$ cat config.mk
export PLATFORM = ihp-sg13g2
export DESIGN_NAME = mem_bus_if
export DESIGN_NICKNAME = d
export VERILOG_FILES = /design/src/rtl/mem_bus_if.sv
export SDC_FILE = /design/constraint.sdc
export NUM_CORES = 1
export LEC_CHECK = 0
export BUFFER_PORTS_ARGS = -buffer_cell sg13g2_buf_2
export CAP_MARGIN = 20
export CORE_MARGIN = 22
export CORE_UTILIZATION = 45
export DETAILED_ROUTE_END_ITERATION = 6
export GPL_ROUTABILITY_DRIVEN = 0
export GPL_TIMING_DRIVEN = 0
export HOLD_SLACK_MARGIN = 0.1
export PLACE_DENSITY_LB_ADDON = 0.3
export SETUP_SLACK_MARGIN = 0.1
export SLEW_MARGIN = 20
export SYNTH_ARGS = -nofsm -noshare
export SYNTH_HDL_FRONTEND = slang
export SYNTH_SLANG_ARGS = --single-unit
$ cat constraint.sdc
create_clock -name i_clk -period 2.85 [get_ports i_clk]
set_input_delay 0.57 -clock i_clk [delete_from_list [all_inputs] [get_ports i_clk]]
set_output_delay 0.57 -clock i_clk [all_outputs]
set_load 0.01 [all_outputs]
$ cat src/rtl/mem_bus_if.sv
// Memory bus bridge between the decoder/datapath and a single external memory port.
// It runs one access at a time with ack-or-timeout completion and a held read-data register.
module mem_bus_if #(
    parameter int TIMEOUT = 16
) (
    input  logic        i_clk,
    input  logic        i_rst,
    input  logic        i_mem_rd,
    input  logic        i_mem_wr,
    input  logic [15:0] i_addr,
    input  logic [15:0] i_wdata,
    output logic [15:0] o_rdata,
    output logic        o_stall,
    output logic        o_err,
    output logic        o_bus_req,
    output logic        o_bus_we,
    output logic [15:0] o_bus_addr,
    output logic [15:0] o_bus_wdata,
    input  logic        i_bus_ack,
    input  logic [15:0] i_bus_rdata
);

    localparam int CW = $clog2(TIMEOUT + 1);
    localparam logic [CW-1:0] TMAX = CW'(TIMEOUT);

    typedef enum logic [1:0] {IDLE, RD, WR} state_t;

    state_t        state_q;
    logic [CW-1:0] cnt_q;
    logic          bus_req_q;
    logic          bus_we_q;
    logic [15:0]   bus_addr_q;
    logic [15:0]   bus_wdata_q;
    logic [15:0]   rdata_q;
    logic          err_q;

    logic          busy;
    logic          accept;
    logic          conflict;
    logic          timeout_hit;
    logic          complete;
    logic [15:0]   rdata_d;

    always_comb begin
        busy        = (state_q != IDLE);
        accept      = (state_q == IDLE) && (i_mem_rd ^ i_mem_wr);
        conflict    = (state_q == IDLE) && i_mem_rd && i_mem_wr;
        // Ack wins over a timeout landing in the same cycle.
        timeout_hit = busy && !i_bus_ack && (cnt_q == TMAX);
        complete    = busy && (i_bus_ack || timeout_hit);
        rdata_d     = rdata_q;
        if (state_q == RD && i_bus_ack)
            rdata_d = i_bus_rdata;
        else if (state_q == RD && timeout_hit)
            rdata_d = 16'hFFFF;
    end

    always_ff @(posedge i_clk or posedge i_rst) begin
        if (i_rst) begin
            state_q     <= IDLE;
            cnt_q       <= '0;
            bus_req_q   <= 1'b0;
            bus_we_q    <= 1'b0;
            bus_addr_q  <= '0;
            bus_wdata_q <= '0;
            rdata_q     <= '0;
            err_q       <= 1'b0;
        end else begin
            err_q <= 1'b0;
            case (state_q)
                IDLE: begin
                    if (conflict) begin
                        err_q <= 1'b1;
                    end else if (accept) begin
                        state_q    <= i_mem_rd ? RD : WR;
                        bus_req_q  <= 1'b1;
                        bus_we_q   <= i_mem_wr;
                        bus_addr_q <= i_addr;
                        cnt_q      <= '0;
                        if (i_mem_wr)
                            bus_wdata_q <= i_wdata;
                    end
                end
                RD, WR: begin
                    if (complete) begin
                        state_q   <= IDLE;
                        bus_req_q <= 1'b0;
                        err_q     <= timeout_hit;
                        if (state_q == RD)
                            rdata_q <= rdata_d;
                    end else if (cnt_q != TMAX) begin
                        cnt_q <= cnt_q + CW'(1);
                    end
                end
                default: state_q <= IDLE;
            endcase
        end
    end

    assign o_stall     = accept || (busy && !complete);
    assign o_rdata     = rdata_d;
    assign o_err       = err_q;
    assign o_bus_req   = bus_req_q;
    assign o_bus_we    = bus_we_q;
    assign o_bus_addr  = bus_addr_q;
    assign o_bus_wdata = bus_wdata_q;

endmodule

$ cat ihp-sg13g2_excerpts/config.mk
# Some lines of ihp-sg13g2/config.mk
# A value set with ?= is a default, which the design's own settings replace.
export DONT_USE_CELLS += \
sg13g2_lgcp_1 \
sg13g2_sighold \
sg13g2_slgcp_1 \
sg13g2_dfrbp_2
export IO_PLACER_V ?= Metal2
export IO_PLACER_H ?= Metal3
export CORE_MARGIN ?= 17.5
export PLACE_DENSITY ?= 0.65
export MIN_ROUTING_LAYER    ?= Metal2
export MAX_ROUTING_LAYER    ?= Metal5
$ cat ihp-sg13g2_excerpts/tech.lef
# Some lines of ihp-sg13g2/lef/sg13g2_tech.lef
LAYER Metal2
  TYPE ROUTING ;
  DIRECTION VERTICAL ;
  PITCH 0.48 ;
  WIDTH 0.20 ;
END Metal2
LAYER Metal3
  TYPE ROUTING ;
  DIRECTION HORIZONTAL ;
  PITCH 0.42 ;
  WIDTH 0.20 ;
END Metal3
LAYER Metal4
  TYPE ROUTING ;
  DIRECTION VERTICAL ;
  PITCH 0.48 ;
  WIDTH 0.20 ;
END Metal4
LAYER Metal5
  TYPE ROUTING ;
  DIRECTION HORIZONTAL ;
  PITCH 0.42 ;
  WIDTH 0.20 ;
END Metal5
# Some lines of ihp-sg13g2/lef/sg13g2_stdcell.lef
SITE CoreSite
  CLASS CORE ;
  SIZE 0.48 BY 3.78 ;
END CoreSite
$ cat ihp-sg13g2_excerpts/setRC.tcl
# Some lines of ihp-sg13g2/setRC.tcl
# kohm/um and pF/um, for estimates until the routed wires are extracted.
set_layer_rc -layer Metal2 -resistance 2.53519E-03 -capacitance 1.69121E-04
set_layer_rc -layer Metal3 -resistance 1.54329E-03 -capacitance 1.82832E-04
set_layer_rc -layer Metal4 -resistance 6.31424E-04 -capacitance 1.66454E-04
set_layer_rc -layer Metal5 -resistance 6.84051E-04 -capacitance 8.57431E-05
set_wire_rc -signal -resistance 2.07259E-03 -capacitance 1.73072E-04
set_wire_rc -clock -resistance 2.48603E-03 -capacitance 1.44812E-04
$ cat ihp-sg13g2_excerpts/cells.lib
/* An excerpt, not the whole library; the values are those that the flow read. Cells: for some kinds
   of gate, the type with the most instances after synthesis of run 1. Some cells of the worst setup
   path after layout of run 1 are included. Some of that path's arcs have their delay table, with
   only the index points near the path's slews and loads. Other cells, attributes and tables are
   omitted. */
/* ihp-sg13g2/lib/sg13g2_stdcell_typ_1p20V_25C.lib */
library (sg13g2_stdcell_typ_1p20V_25C) {
  delay_model : table_lookup;
  capacitive_load_unit (1,pf);
  leakage_power_unit : "1pW";
  time_unit : "1ns";
  voltage_unit : "1V";
  input_threshold_pct_fall : 50;
  input_threshold_pct_rise : 50;
  nom_temperature : 25;
  nom_voltage : 1.2;
  output_threshold_pct_fall : 50;
  output_threshold_pct_rise : 50;
  slew_lower_threshold_pct_fall : 20;
  slew_lower_threshold_pct_rise : 20;
  slew_upper_threshold_pct_fall : 80;
  slew_upper_threshold_pct_rise : 80;
  operating_conditions (sg13g2_stdcell_typ_1p20V_25C) {
    process : 1;
    temperature : 25;
    voltage : 1.2;
  }
  lu_table_template (TIMING_DELAY_7x7ds1) {
    variable_1 : input_net_transition;
    variable_2 : total_output_net_capacitance;
  }
  cell (sg13g2_a21oi_1) {
    area : 9.072;
    cell_leakage_power : 114.477;
    pin (Y) {
      direction : "output";
      function : "!((A1*A2)+B1)";
      max_capacitance : 0.3;
      timing () {
        related_pin : "A2";
        timing_sense : negative_unate;
        timing_type : combinational;
        cell_rise (TIMING_DELAY_7x7ds1) {
          index_1 ("0.0186, 0.0966, 0.174, 0.3294");
          index_2 ("0.001, 0.0234");
          values ( \
            "0.0549455, 0.186451", \
            "0.0831245, 0.219637", \
            "0.100136, 0.247476", \
            "0.12236, 0.296557" \
          );
        }
      }
    }
    pin (A1) {
      direction : "input";
      capacitance : 0.00301392;
    }
    pin (A2) {
      direction : "input";
      capacitance : 0.00304949;
    }
    pin (B1) {
      direction : "input";
      capacitance : 0.00287829;
    }
  }
  cell (sg13g2_buf_4) {
    area : 14.5152;
    pin (X) {
      direction : "output";
      function : "A";
      max_capacitance : 1.2;
      timing () {
        related_pin : "A";
        timing_sense : positive_unate;
        timing_type : combinational;
        cell_fall (TIMING_DELAY_7x7ds1) {
          index_1 ("0.0186, 0.0966, 0.174");
          index_2 ("0.001, 0.0936, 0.156");
          values ( \
            "0.0624446, 0.126646, 0.162059", \
            "0.0998451, 0.165055, 0.200625", \
            "0.124525, 0.191821, 0.227359" \
          );
        }
      }
    }
    pin (A) {
      direction : "input";
      capacitance : 0.00370215;
    }
  }
  cell (sg13g2_buf_8) {
    area : 23.5872;
    pin (X) {
      direction : "output";
      function : "A";
      max_capacitance : 2.4;
      timing () {
        related_pin : "A";
        timing_sense : positive_unate;
        timing_type : combinational;
        cell_fall (TIMING_DELAY_7x7ds1) {
          index_1 ("0.0186, 0.0966, 0.174");
          index_2 ("0.001, 0.1872, 0.312");
          values ( \
            "0.0630408, 0.128584, 0.164302", \
            "0.100198, 0.166951, 0.202729", \
            "0.124937, 0.193854, 0.229647" \
          );
        }
      }
    }
    pin (A) {
      direction : "input";
      capacitance : 0.00856578;
    }
  }
  cell (sg13g2_dfrbpq_1) {
    area : 48.9888;
    cell_leakage_power : 510.516;
    pin (Q) {
      direction : "output";
      function : "IQ";
      max_capacitance : 0.3;
      timing () {
        related_pin : "CLK";
        timing_sense : non_unate;
        timing_type : rising_edge;
        cell_fall (TIMING_DELAY_7x7ds1) {
          index_1 ("0.0186, 0.0966");
          index_2 ("0.0234, 0.039");
          values ( \
            "0.209118, 0.243731", \
            "0.246853, 0.281603" \
          );
        }
      }
    }
    pin (CLK) {
      direction : "input";
      capacitance : 0.00276968;
    }
    pin (D) {
      direction : "input";
      capacitance : 0.00141962;
    }
    pin (RESET_B) {
      direction : "input";
      capacitance : 0.00508666;
    }
    ff (IQ,IQN) {
      clear : "RESET_B'";
      clocked_on : "CLK";
      next_state : "D";
    }
  }
  cell (sg13g2_inv_1) {
    area : 5.4432;
    cell_leakage_power : 63.0032;
    pin (Y) {
      direction : "output";
      function : "!(A)";
      max_capacitance : 0.3;
    }
    pin (A) {
      direction : "input";
      capacitance : 0.00286745;
    }
  }
  cell (sg13g2_mux2_1) {
    area : 18.144;
    cell_leakage_power : 246.339;
    pin (X) {
      direction : "output";
      function : "(!S*A0)+(S*A1)";
      max_capacitance : 0.3;
    }
    pin (A0) {
      direction : "input";
      capacitance : 0.00278055;
    }
    pin (A1) {
      direction : "input";
      capacitance : 0.00288461;
    }
    pin (S) {
      direction : "input";
      capacitance : 0.00505031;
    }
  }
  cell (sg13g2_nand2b_2) {
    area : 14.5152;
    pin (Y) {
      direction : "output";
      function : "!(!A_N*B)";
      max_capacitance : 0.6;
      timing () {
        related_pin : "A_N";
        timing_sense : positive_unate;
        timing_type : combinational;
        cell_fall (TIMING_DELAY_7x7ds1) {
          index_1 ("0.0186, 0.0966");
          index_2 ("0.001, 0.0468");
          values ( \
            "0.0842136, 0.188233", \
            "0.122387, 0.226631" \
          );
        }
      }
    }
    pin (A_N) {
      direction : "input";
      capacitance : 0.00219968;
    }
    pin (B) {
      direction : "input";
      capacitance : 0.00561566;
    }
  }
  cell (sg13g2_nor4_2) {
    area : 21.7728;
    pin (Y) {
      direction : "output";
      function : "!(A+B+C+D)";
      max_capacitance : 0.6;
      timing () {
        related_pin : "D";
        timing_sense : negative_unate;
        timing_type : combinational;
        cell_rise (TIMING_DELAY_7x7ds1) {
          index_1 ("0.0186, 0.0966");
          index_2 ("0.001, 0.0468, 0.078");
          values ( \
            "0.0622659, 0.339914, 0.524625", \
            "0.0865372, 0.365531, 0.550956" \
          );
        }
      }
    }
    pin (A) {
      direction : "input";
      capacitance : 0.00575888;
    }
    pin (B) {
      direction : "input";
      capacitance : 0.00571716;
    }
    pin (C) {
      direction : "input";
      capacitance : 0.00567206;
    }
    pin (D) {
      direction : "input";
      capacitance : 0.00553397;
    }
  }
  cell (sg13g2_o21ai_1) {
    area : 9.072;
    pin (Y) {
      direction : "output";
      function : "!((A1+A2)*B1)";
      max_capacitance : 0.3;
      timing () {
        related_pin : "A2";
        timing_sense : negative_unate;
        timing_type : combinational;
        cell_fall (TIMING_DELAY_7x7ds1) {
          index_1 ("0.174, 0.3294");
          index_2 ("0.001, 0.0234, 0.039");
          values ( \
            "0.0752713, 0.197652, 0.26575", \
            "0.0903018, 0.244209, 0.320506" \
          );
        }
      }
    }
    pin (A1) {
      direction : "input";
      capacitance : 0.00337155;
    }
    pin (A2) {
      direction : "input";
      capacitance : 0.0033406;
    }
    pin (B1) {
      direction : "input";
      capacitance : 0.00320963;
    }
  }
}
Use of the excerpt's cells after synthesis of run 1
- cells by type (library cell ; number ; area (um^2)):
    dfrbpq_1 ; 58 ; 2841.4
    a21oi_1 ; 35 ; 317.5
    mux2_1 ; 32 ; 580.6
    inv_1 ; 21 ; 114.3
    o21ai_1 ; 13 ; 117.9
    buf_4 ; 6 ; 87.1
    buf_8 ; 3 ; 70.8
    nor4_2 ; 1 ; 21.8
    nand2b_2 ; 1 ; 14.5
    types not in the excerpt (17) ; 53 ; 466.3
    total ; 223 ; 4632.1

Cell delays on the worst setup path of the routed design of run 1
Extracted parasitics: loads include the wires, and delays are computed at the effective capacitance, not at the whole load.
- path type: register to output
- launch clock arrival: 0.3243 ns
- arcs (library cell ; pins ; edges ; input wire delay (ns) ; input slew (ns) ; fanout ; load capacitance (pF) ; cell delay (ns)):
    dfrbpq_1 ; CLK -> Q ; rise -> fall ; 0.0000 ; 0.0307 ; 7 ; 0.0268 ; 0.2223
    nand2b_2 ; A_N -> Y ; fall -> fall ; 0.0003 ; 0.0877 ; 2 ; 0.0107 ; 0.1401
    nor4_2 ; D -> Y ; fall -> rise ; 0.0001 ; 0.0532 ; 4 ; 0.0186 ; 0.1800
    o21ai_1 ; A2 -> Y ; rise -> fall ; 0.0002 ; 0.2125 ; 1 ; 0.0042 ; 0.0979
    buf_4 ; A -> X ; fall -> fall ; 0.0000 ; 0.0622 ; 5 ; 0.0399 ; 0.1102
    buf_8 ; A -> X ; fall -> fall ; 0.0006 ; 0.0448 ; 3 ; 0.0161 ; 0.0809
    buf_1 ; A -> X ; fall -> fall ; 0.0002 ; 0.0224 ; 8 ; 0.0469 ; 0.1616
    a21oi_1 ; A2 -> Y ; fall -> rise ; 0.0007 ; 0.1495 ; 1 ; 0.0037 ; 0.1120
    buf_2 ; A -> X ; rise -> rise ; 0.0000 ; 0.0687 ; 1 ; 0.0158 ; 0.1029
- arrival: 1.5347 ns
- required time: 2.2800 ns
- slack: 0.7453 ns

==> impl_results.md, run 1 <==
* Initial Util at 46.5%
* First-pass GRT wire length at 14.7 mm
* Maxcap violations at 0
* Measured slew at the worst slew-check pin at 0.238 ns
* Required time worst endpoint at 2.28 ns
* Post-route total power at 3070 uW
* Synthesized area at 4630 um^2
* Arr. time, crit path at 1.53 ns
* Post-synth top area share at 61.3%
* Final setup viols at 0
* Grt ovf at 0
* Final clock skew at 0.00438 ns
* Final Cell Area at 6120 um^2
* Antenna viol nets, final at 0
* Core area at 9950 um^2
* Iteration-0 DRC Markers at 65
* Die ar. at 21200 um^2
* Failing checks: max-fanout violations
* Synth Net Count at 276
* Commonest non-fill, non-tap cell in the layout: buf_2
* Vias per inst at 5.41
* Register bit count reported by yosys at 58
* Most frequent cells in the layout: buf_2, dfrbpq_1, a21oi_1
* # diodes at 0
* Max-fanout violation count at 1
* Boundary pin count at 105
* Vias in the first global route at 2104
* Final TNS setup at 0 ns
* WHS at 0.294 ns
* Gate count after technology mapping at 223
* Yosys warns at 1
* GRT Resource Usage Total at 6.53%
* Final number of hold-violating endpoints at 0
* Detailed Routing Iterations Pass 1 at 4
* Die H at 145 um
* Metal3 routed WL at 3.82 mm
* Pleak at 0.285 uW
* Outcome: finished, violations left
* RSZ-0062 raised after global routing: no
* Area growth syn-to-layout at 32.2%
* CTS Root Cell: buf_4
* Initial antenna violation count at 0
* Power per cell area at 502 nW/um^2
* Largest net degree at the start of global routing at 17
* VDD IR-drop max at 12.0 mV
* Area leader, netlist: dfrbpq_1
* Num rows at 26
* Max frequency at 475 MHz
* TAP cells at 0
* Worst Hold Class: register to register
* # hold bufs at CTS at 0
* Final WL at 9.88 mm
* Crit share post-route at 73.8%
* Crit start category: register
* Clock Sinks at 58
* NumNets Final at 416
* Worst-skew pair later-pin latency at 0.32 ns
* CTS tree: done
* Cts repair resizes at 0
* CP endpoint kind: output pin
* Slew headroom at 90.5%
* CP max FO at 8
* DR WL/cell at 26.9 um
* Routed wl Metal4 at 93 um
* PortBufs at 104
* Clock transition at path regs at 0.03 ns
* Setup bufs post-CTS at 0
* DRC at 0
* Area of placed instances at 5700 um^2
* Min cycle time layout at 2.10 ns
* Metal2 WL at 5.98 mm
* H-tree level count at 4
* Top cells by area, synth: dfrbpq_1, mux2_1, a21oi_1
* Cell variety after synth at 26
* Via Count at 1987
* Post-DP HPWL at 7.98 mm
* Post-synthesis average cell area at 20.8 um^2
* Clock Path Buffers at 2
* Die width at 145 um
* Share of post-route cells with drive strength above 1 at 37.9%
* Sequential area share after synthesis at 61.3%
* Max-slew violation count at 0
* Clock buffer count from CTS at 17
* Worst Path Class, Setup: register to output pin
==> logic make-up (layout without fill, tap and decap cells) <==
kind of cell | Yosys count | count (layout) | synth area share, %
flops | 58 | 58 | 61.3
compound gates | 51 | 51 | 10.3
simple gates | 50 | 50 | 9.48
mux | 32 | 32 | 12.5
buf+inv | 31 | 175 | 6.07
xor+xnor | 1 | 1 | 0.313
==> synth_stat cells, drive strengths merged <==
master   n
a21oi   37
a22oi    1
and2     1
buf     10
dfrbpq  58
inv     21
mux2    32
nand2    6
nand2b   4
nand3    6
nand4    1
nor2    20
nor2b    4
nor3     3
nor4     2
o21ai   13
or2      3
xor2     1
==> flip-flops by register name, indices dropped and copies added (netlist names) <==
register     flops
cnt_q            5
o_bus_addr      16
o_bus_req        1
o_bus_wdata     16
o_bus_we         1
o_err            1
rdata_q         16
state_q          2
==> area by class of cell <==
cell class / count / area (um^2)
plain buffers: 10 / 167
clock buffers: 17 / 392
clock inverters: 6 / 32.7
fillers: 510 / 3830
inverters: 21 / 114
multi-input cells: 134 / 1510
flip-flops and latches: 58 / 2840
repair buffers: 121 / 1070
==> layer usage <==
layer   vias to the layer above  track usage, %  share of wire [%]
Metal3                       20            9.23                 39
Metal1                     1093               -                  -
Metal4                        0               0               0.94
Metal5                        -               0                  0
Metal2                      874            18.0                 60
==> path summary, 6_finish.rpt <==
path	end	slack, ns	cells after the start	startpoint
min in group asynchronous	state_q[0]$_DFFE_PP0P_	0.69	4	i_rst
min reg2reg	rdata_q[6]$_DFFE_PP0P_	0.29	2	rdata_q[6]$_DFFE_PP0P_
min	rdata_q[6]$_DFFE_PP0P_	0.29	2	rdata_q[6]$_DFFE_PP0P_
max in group asynchronous	o_bus_addr[8]$_DFFE_PP0P_	1.62	6	i_rst
max	o_rdata[10]	0.75	8	cnt_q[1]$_DFFE_PP0P_
max reg2reg	rdata_q[0]$_DFFE_PP0P_	1.61	7	cnt_q[1]$_DFFE_PP0P_
==> critical path: stages, from the launching register on <==
cell and delay, ns:
dfrbpq_1 0.22, nand2b_2 0.14, nor4_2 0.18, o21ai_1 0.10
buf_4 0.11, buf_8 0.08, buf_1 0.16, a21oi_1 0.11
buf_2 0.10
==> per-stage QoR <==
stage	util (%)	setup slack, ns	instances
6_report	61.5	0.745	367
5_1_grt	61.5	0.594	367
4_1_cts	61.5	0.727	367
3_5_place_dp	57.3	0.869	344
3_3_place_gp	56.0	0.618	327
2_1_floorplan	-	1.06	223
==> power by group <==
group	internal [uW]	switching, uW
registers	1550	113
clock network	428	232
logic	393	356
No activity file was read; power rests on OpenSTA's default activity.
==> run 2: changes to the inputs <==
clock period = 1.8 ns   (was 2.85 ns; I/O delays follow)
==> impl_results.md, run 2 (synthesized netlist as in run 1, its figures left out) <==
* Worst Hold Class: input pin to register (was register to register)
* Crit share post-route at 89.0%
* FILL cells at 496 (was 510)
* Slew headroom at 90.4% (was 90.5%)
* Die width at 145 um (unchanged)
* Post-layout util at 63.7% (was 61.5%)
* CTS tree: done (unchanged)
* Failing checks: max-fanout violations (unchanged)
* # hold bufs at CTS at 0 (unchanged)
* Pleak at 0.276 uW (was 0.285 uW)
* Max-slew violation count at 0 (unchanged)
* Post-DP HPWL at 7.98 mm (unchanged)
* GRT Resource Usage Total at 6.62% (was 6.53%)
* FF-to-FF setup slack at 0.57 ns (was 1.61 ns)
* P_int at 3810 uW (was 2370 uW)
* WHS Path Cells at 3 (was 2)
* Max-fanout violation count at 1 (unchanged)
* Via Count at 2035 (was 1987)
* Num rows at 26 (unchanged)
* TAP cells at 0 (unchanged)
* Multi-input gate area at 1570 um^2 (was 1510 um^2)
* Power per cell area at 781 nW/um^2 (was 502 nW/um^2)
* Reg area at 2840 um^2 (about the same)
* CP endpoint kind: output pin (unchanged)
* Sw Share at 22.9% (was 22.8%)
* Part of the power in registers at 53.2% (was 54.2%)
* Clock transition at path regs at 0.03 ns (about the same)
* Worst-skew pair later-pin latency at 0.32 ns (about the same)
* Final clock skew at 0.00450 ns (was 0.00438 ns)
* Arr. time, crit path at 1.24 ns (was 1.53 ns)
* Area growth syn-to-layout at 36.8% (was 32.2%)
* # diodes at 0 (unchanged)
* Share of post-route cells with drive strength above 1 at 41.8% (was 37.9%)
* Final number of hold-violating endpoints at 0 (unchanged)
* FF-to-FF path depth at 6 (was 7)
* RSZ-0062 raised after global routing: yes (was no)
* PortBufs at 104 (unchanged)
* Worst Path Class, Setup: register to output pin (unchanged)
* Min cycle time layout at 1.60 ns
* H-tree level count at 4 (unchanged)
* Measured slew at the worst slew-check pin at 0.241 ns (was 0.238 ns)
* Grt ovf at 0 (unchanged)
* Final WL at 10.1 mm (was 9.88 mm)
* Clock Path Buffers at 2 (unchanged)
* CP max FO at 8 (unchanged)
* CTS Root Cell: buf_4 (unchanged)
* Largest net degree at the start of global routing at 17 (unchanged)
* DR WL/cell at 26.8 um (was 26.9 um)
* Final TNS setup at 0 ns (unchanged)
* Commonest non-fill, non-tap cell in the layout: buf_2 (unchanged)
* Vias per inst at 5.41 (about the same)
* Core area at 9950 um^2 (unchanged)
* Initial antenna violation count at 0 (unchanged)
* DRC at 0 (unchanged)
* Crit start category: register (unchanged)
* Die H at 145 um (unchanged)
* Clock Sinks at 58 (unchanged)
* Final setup viols at 0 (unchanged)
* First-pass GRT wire length at 15.0 mm (was 14.7 mm)
* Die ar. at 21200 um^2 (unchanged)
* Net Sw Power at 1130 uW (was 701 uW)
* Vias in the first global route at 2138 (was 2104)
* VDD IR-drop max at 19.0 mV (was 12.0 mV)
* NumNets Final at 425 (was 416)
* Power share of the clock group at 21.1% (was 21.5%)
* Initial Util at 46.5% (unchanged)
* Most frequent cells in the layout: buf_2, dfrbpq_1, mux2_1 (was buf_2, dfrbpq_1, a21oi_1)
* Detailed Routing Iterations Pass 1 at 4 (unchanged)
* Clock buffer count from CTS at 17 (unchanged)
* Max frequency at 624 MHz
* Boundary pin count at 105 (unchanged)
* Antenna viol nets, final at 0 (unchanged)
* Required time worst endpoint at 1.44 ns (was 2.28 ns)
* Maxcap violations at 0 (unchanged)
* Outcome: finished, violations left (unchanged)
* Combinational power share at 25.7% (was 24.4%)
* Iteration-0 DRC Markers at 71 (was 65)
## run 2: cell count changes in the layout (fill, tap and decap cells not counted)
cell	delta
buf_16	+2
buf_2	+1
dfrbpq_1	-2
nor2_1	-2
dfrbpq_2	+2
nor2_2	+2
a21oi_2	+10
buf_1	+6
nor2b_1	-1
nor2b_2	+1
a21oi_1	-10
## run 2: cell type report
type | instances | area share [%]
sequential | 58 | 44.9
clock buffer | 17 | 6.19
inverter | 21 | 1.80
multi-input combinational | 134 | 24.9
buffer | 10 | 2.63
clock inverter | 6 | 0.515
timing repair buffer | 130 | 19.1
## run 2: stage by stage
stage	setup WS, ns	std cells	hold slack [ns]	area (um^2)	power, uW
finish	0.197	376	0.215	6340	4950
CTS	0.101	374	0.205	6220	4960
detailed placement	0.234	344	0.287	5700	3870
global route	0.0962	376	0.193	6340	5190
floorplan	0.215	223	0.271	4630	3270
global placement	-0.222	327	0.279	5580	3810
## run 2: routing by layer
metal   wire length, um  track usage (%)  vias to the layer above
Metal2             6010             18.3                      905
Metal5                0                0                        -
Metal3             3890             9.28                       20
Metal1                -                -                     1110
Metal4              187                0                        0
## run 2: worst paths after layout
check                                  startpoint                         end
min reg2reg                rdata_q[6]$_DFFE_PP0P_      rdata_q[6]$_DFFE_PP0P_
max in group asynchronous                   i_rst   o_bus_addr[8]$_DFFE_PP0P_
max                          cnt_q[1]$_DFFE_PP0P_                  o_rdata[9]
min in group asynchronous                   i_rst      state_q[0]$_DFFE_PP0P_
max reg2reg                state_q[1]$_DFFE_PP0P_  o_bus_wdata[0]$_DFFE_PP0P_
min                                      i_mem_wr        o_bus_we$_DFFE_PP0P_
## run 2: worst max-delay path, cell delays in order (launching register included)
cell and delay (ns):
dfrbpq_2 0.18, nand2b_2 0.11, nor4_2 0.12, o21ai_1 0.09
buf_4 0.10, buf_8 0.08, buf_16 0.08, a21oi_1 0.07
buf_2 0.09
## run 2: power by group through the flow
stage	clock network [uW]	registers [uW]	logic, uW
CTS	1060	2640	1260
finish	1040	2630	1270
detailed placement	0	2650	1210
floorplan	0	2690	582
global placement	0	2640	1170
global route	1120	2680	1390
## run 2: what timing repair did
action | 4_1_cts | 5_1_grt
setup buffers | 7 | 2
setup endpoints to repair | 16 | 15
gates resized for setup | 10 | 14
pin swaps | 3 | 3
==> run 3: changes to the inputs <==
CAP_MARGIN = unset   (was 20)
GPL_TIMING_DRIVEN = 1   (was 0)
==> impl_results.md, run 3 (synthesized netlist as in run 1, its figures left out) <==
* Area growth syn-to-layout at 31.4% (was 36.8%)
* Crit share post-route at 89.1% (was 89.0%)
* Final setup viols at 0 (unchanged)
* CP max FO at 7 (was 8)
* Final TNS setup at 0 ns (unchanged)
* Clock transition at path regs at 0.03 ns (about the same)
* Antenna viol nets, final at 0 (unchanged)
* Worst Hold Class: input pin to register (unchanged)
* Required time worst endpoint at 1.44 ns (about the same)
* FILL cells at 517 (was 496)
* FF-to-FF Start: state_q[1]$_DFFE_PP0P_ (unchanged)
* CP most frequent cell: buf_2
* NumNets Final at 419 (was 425)
* Most frequent cells in the layout: buf_2, dfrbpq_1, a21oi_1 (was buf_2, dfrbpq_1, mux2_1)
* Crit start category: register (unchanged)
* TAP cells at 0 (unchanged)
* Die width at 145 um (unchanged)
* Hold endpoint: o_bus_we$_DFFE_PP0P_ (unchanged)
* Initial antenna violation count at 0 (unchanged)
* Max-slew violation count at 0 (unchanged)
* Initial Util at 46.5% (unchanged)
* Pleak at 0.284 uW (was 0.276 uW)
* Worst path cell trace: nand2b_2 > nor4_2 > o21ai_1 > buf_4 > buf_2 > a21oi_1 > buf_2 (was nand2b_2 > nor4_2 > o21ai_1 > buf_4 > buf_8 > buf_16 > a21oi_1 > buf_2)
* GR Layer Usage Metal2 at 17.4% (was 18.3%)
* Vias in the first global route at 2100 (was 2138)
* First-pass GRT wire length at 14.2 mm (was 15.0 mm)
* Final WL at 9.49 mm (was 10.1 mm)
* Power per cell area at 795 nW/um^2 (was 781 nW/um^2)
* Detailed Routing Iterations Pass 1 at 4 (unchanged)
* Core area at 9950 um^2 (unchanged)
* H-tree level count at 4 (unchanged)
* Clock Path Buffers at 2 (unchanged)
* Die H at 145 um (unchanged)
* Metal4 usage at 0% (unchanged)
* Boundary pin count at 105 (unchanged)
* FF-to-FF path depth at 4 (was 6)
* Post-DP HPWL at 7.67 mm (was 7.98 mm)
* Slew headroom at 88.3% (was 90.4%)
* DRC at 0 (unchanged)
* CP max-delay cell: dfrbpq_2 (unchanged)
* Multi-input gate area at 1520 um^2 (was 1570 um^2)
* PortBufs at 104 (unchanged)
* Worst-skew pair later-pin latency at 0.33 ns (was 0.32 ns)
* Final clock skew at 0.00273 ns (was 0.00450 ns)
* Vias per inst at 5.31 (was 5.41)
* Max-fanout violation count at 1 (unchanged)
* Worst Path Class, Setup: register to output pin (unchanged)
* Max frequency at 624 MHz (about the same)
* Die ar. at 21200 um^2 (unchanged)
* CTS Root Cell: buf_4 (unchanged)
* DR WL/cell at 25.7 um (was 26.8 um)
* GRT Resource Usage Total at 6.24% (was 6.62%)
* Arr. time, crit path at 1.24 ns (about the same)
* Reg area at 2840 um^2 (unchanged)
* WHS Path Cells at 3 (unchanged)
* Share of post-route cells with drive strength above 1 at 37.8% (was 41.8%)
* Iteration-0 DRC Markers at 59 (was 71)
* # hold bufs at CTS at 0 (unchanged)
* Slowest cell delay on critical path at 0.20 ns (was 0.18 ns)
* Grt ovf at 0 (unchanged)
* # diodes at 0 (unchanged)
* Hold_sp: i_mem_wr (unchanged)
* Commonest non-fill, non-tap cell in the layout: buf_2 (unchanged)
* FF-to-FF End: o_bus_addr[8]$_DFFE_PP0P_ (was o_bus_wdata[0]$_DFFE_PP0P_)
* FF-to-FF setup slack at 0.71 ns (was 0.57 ns)
* Outcome: finished, violations left (unchanged)
* RSZ-0062 raised after global routing: no (was yes)
* Final number of hold-violating endpoints at 0 (unchanged)
* Via Count at 1964 (was 2035)
* CP endpoint kind: output pin (unchanged)
* Measured slew at the worst slew-check pin at 0.292 ns (was 0.241 ns)
* WHS at 0.210 ns (was 0.215 ns)
* Metal3 GRT Util at 8.68% (was 9.28%)
* Clock Sinks at 58 (unchanged)
* Largest net degree at the start of global routing at 17 (unchanged)
* Min cycle time layout at 1.60 ns (about the same)
* Busiest layer in global routing: Metal2 (unchanged)
* Failing checks: max-fanout violations (unchanged)
* Clock buffer count from CTS at 17 (unchanged)
* Num rows at 26 (unchanged)
* Maxcap violations at 0 (unchanged)
* VDD IR-drop max at 6.30 mV (was 19.0 mV)
* CTS tree: done (unchanged)
[run 3: cell count changes in the layout (fill, tap and decap cells not counted)]
cell / change
buf_8: -3
buf_16: -2
a21oi_2: -9
a21oi_1: +9
nor2_2: -2
buf_2: +3
nor2_1: +2
buf_4: -4
[run 3: power by group]
part | switching [uW] | internal, uW
logic | 559 | 609
registers | 175 | 2460
clock network | 359 | 677
[run 3: worst max path at each step]
stage	start	to	slack (ns)	cells after the start
after global placement	i_bus_ack	o_rdata[2]	0.30	5
after CTS	cnt_q[1]$_DFFE_PP0P_	o_rdata[10]	0.11	7
after detailed placement	i_bus_ack	o_rdata[0]	0.28	5
final	cnt_q[1]$_DFFE_PP0P_	o_rdata[11]	0.20	7
after global routing	cnt_q[1]$_DFFE_PP0P_	o_rdata[7]	0.09	7
after floorplan	i_rst	cnt_q[0]$_DFFE_PP0P_	0.22	1
[run 3: metrics by stage]
stage	setup slack (ns)	instances	power, uW	area, um^2	utilization [%]
finish	0.197	370	4840	6090	61.2
global route	0.0924	370	5080	6090	61.2
CTS	0.106	366	4890	6050	60.7
detailed placement	0.276	341	3820	5590	56.1
global placement	0.300	341	3800	5590	56.1
floorplan	0.215	223	3270	4630	-
[run 3: routing by layer]
layer,routed length (um),share of wire (%)
Metal5,0,0
Metal4,61,0.64
Metal3,3610,38
Metal2,5820,61
[run 3: worst max-delay path: cells and delay by family (launching register included)]
kind | cells | cell delay (ns)
AOI/OAI and AO/OA | 2 | 0.18
buffers and inverters | 3 | 0.30
DFF | 1 | 0.20
and+or+nand+nor | 2 | 0.24
[run 3: final cells by class]
type	count	share of cell area [%]
clock buffer	17	6.44
clock inverter	6	0.537
inverter	21	1.88
multi-input combinational	134	24.9
sequential	58	46.7
timing repair buffer	134	19.5
[run 3: timing repair]
item	CTS	global route
setup buffers	2	4
endpoints found under the setup margin	16	16
gates resized for setup	6	3
pin swaps	2	3
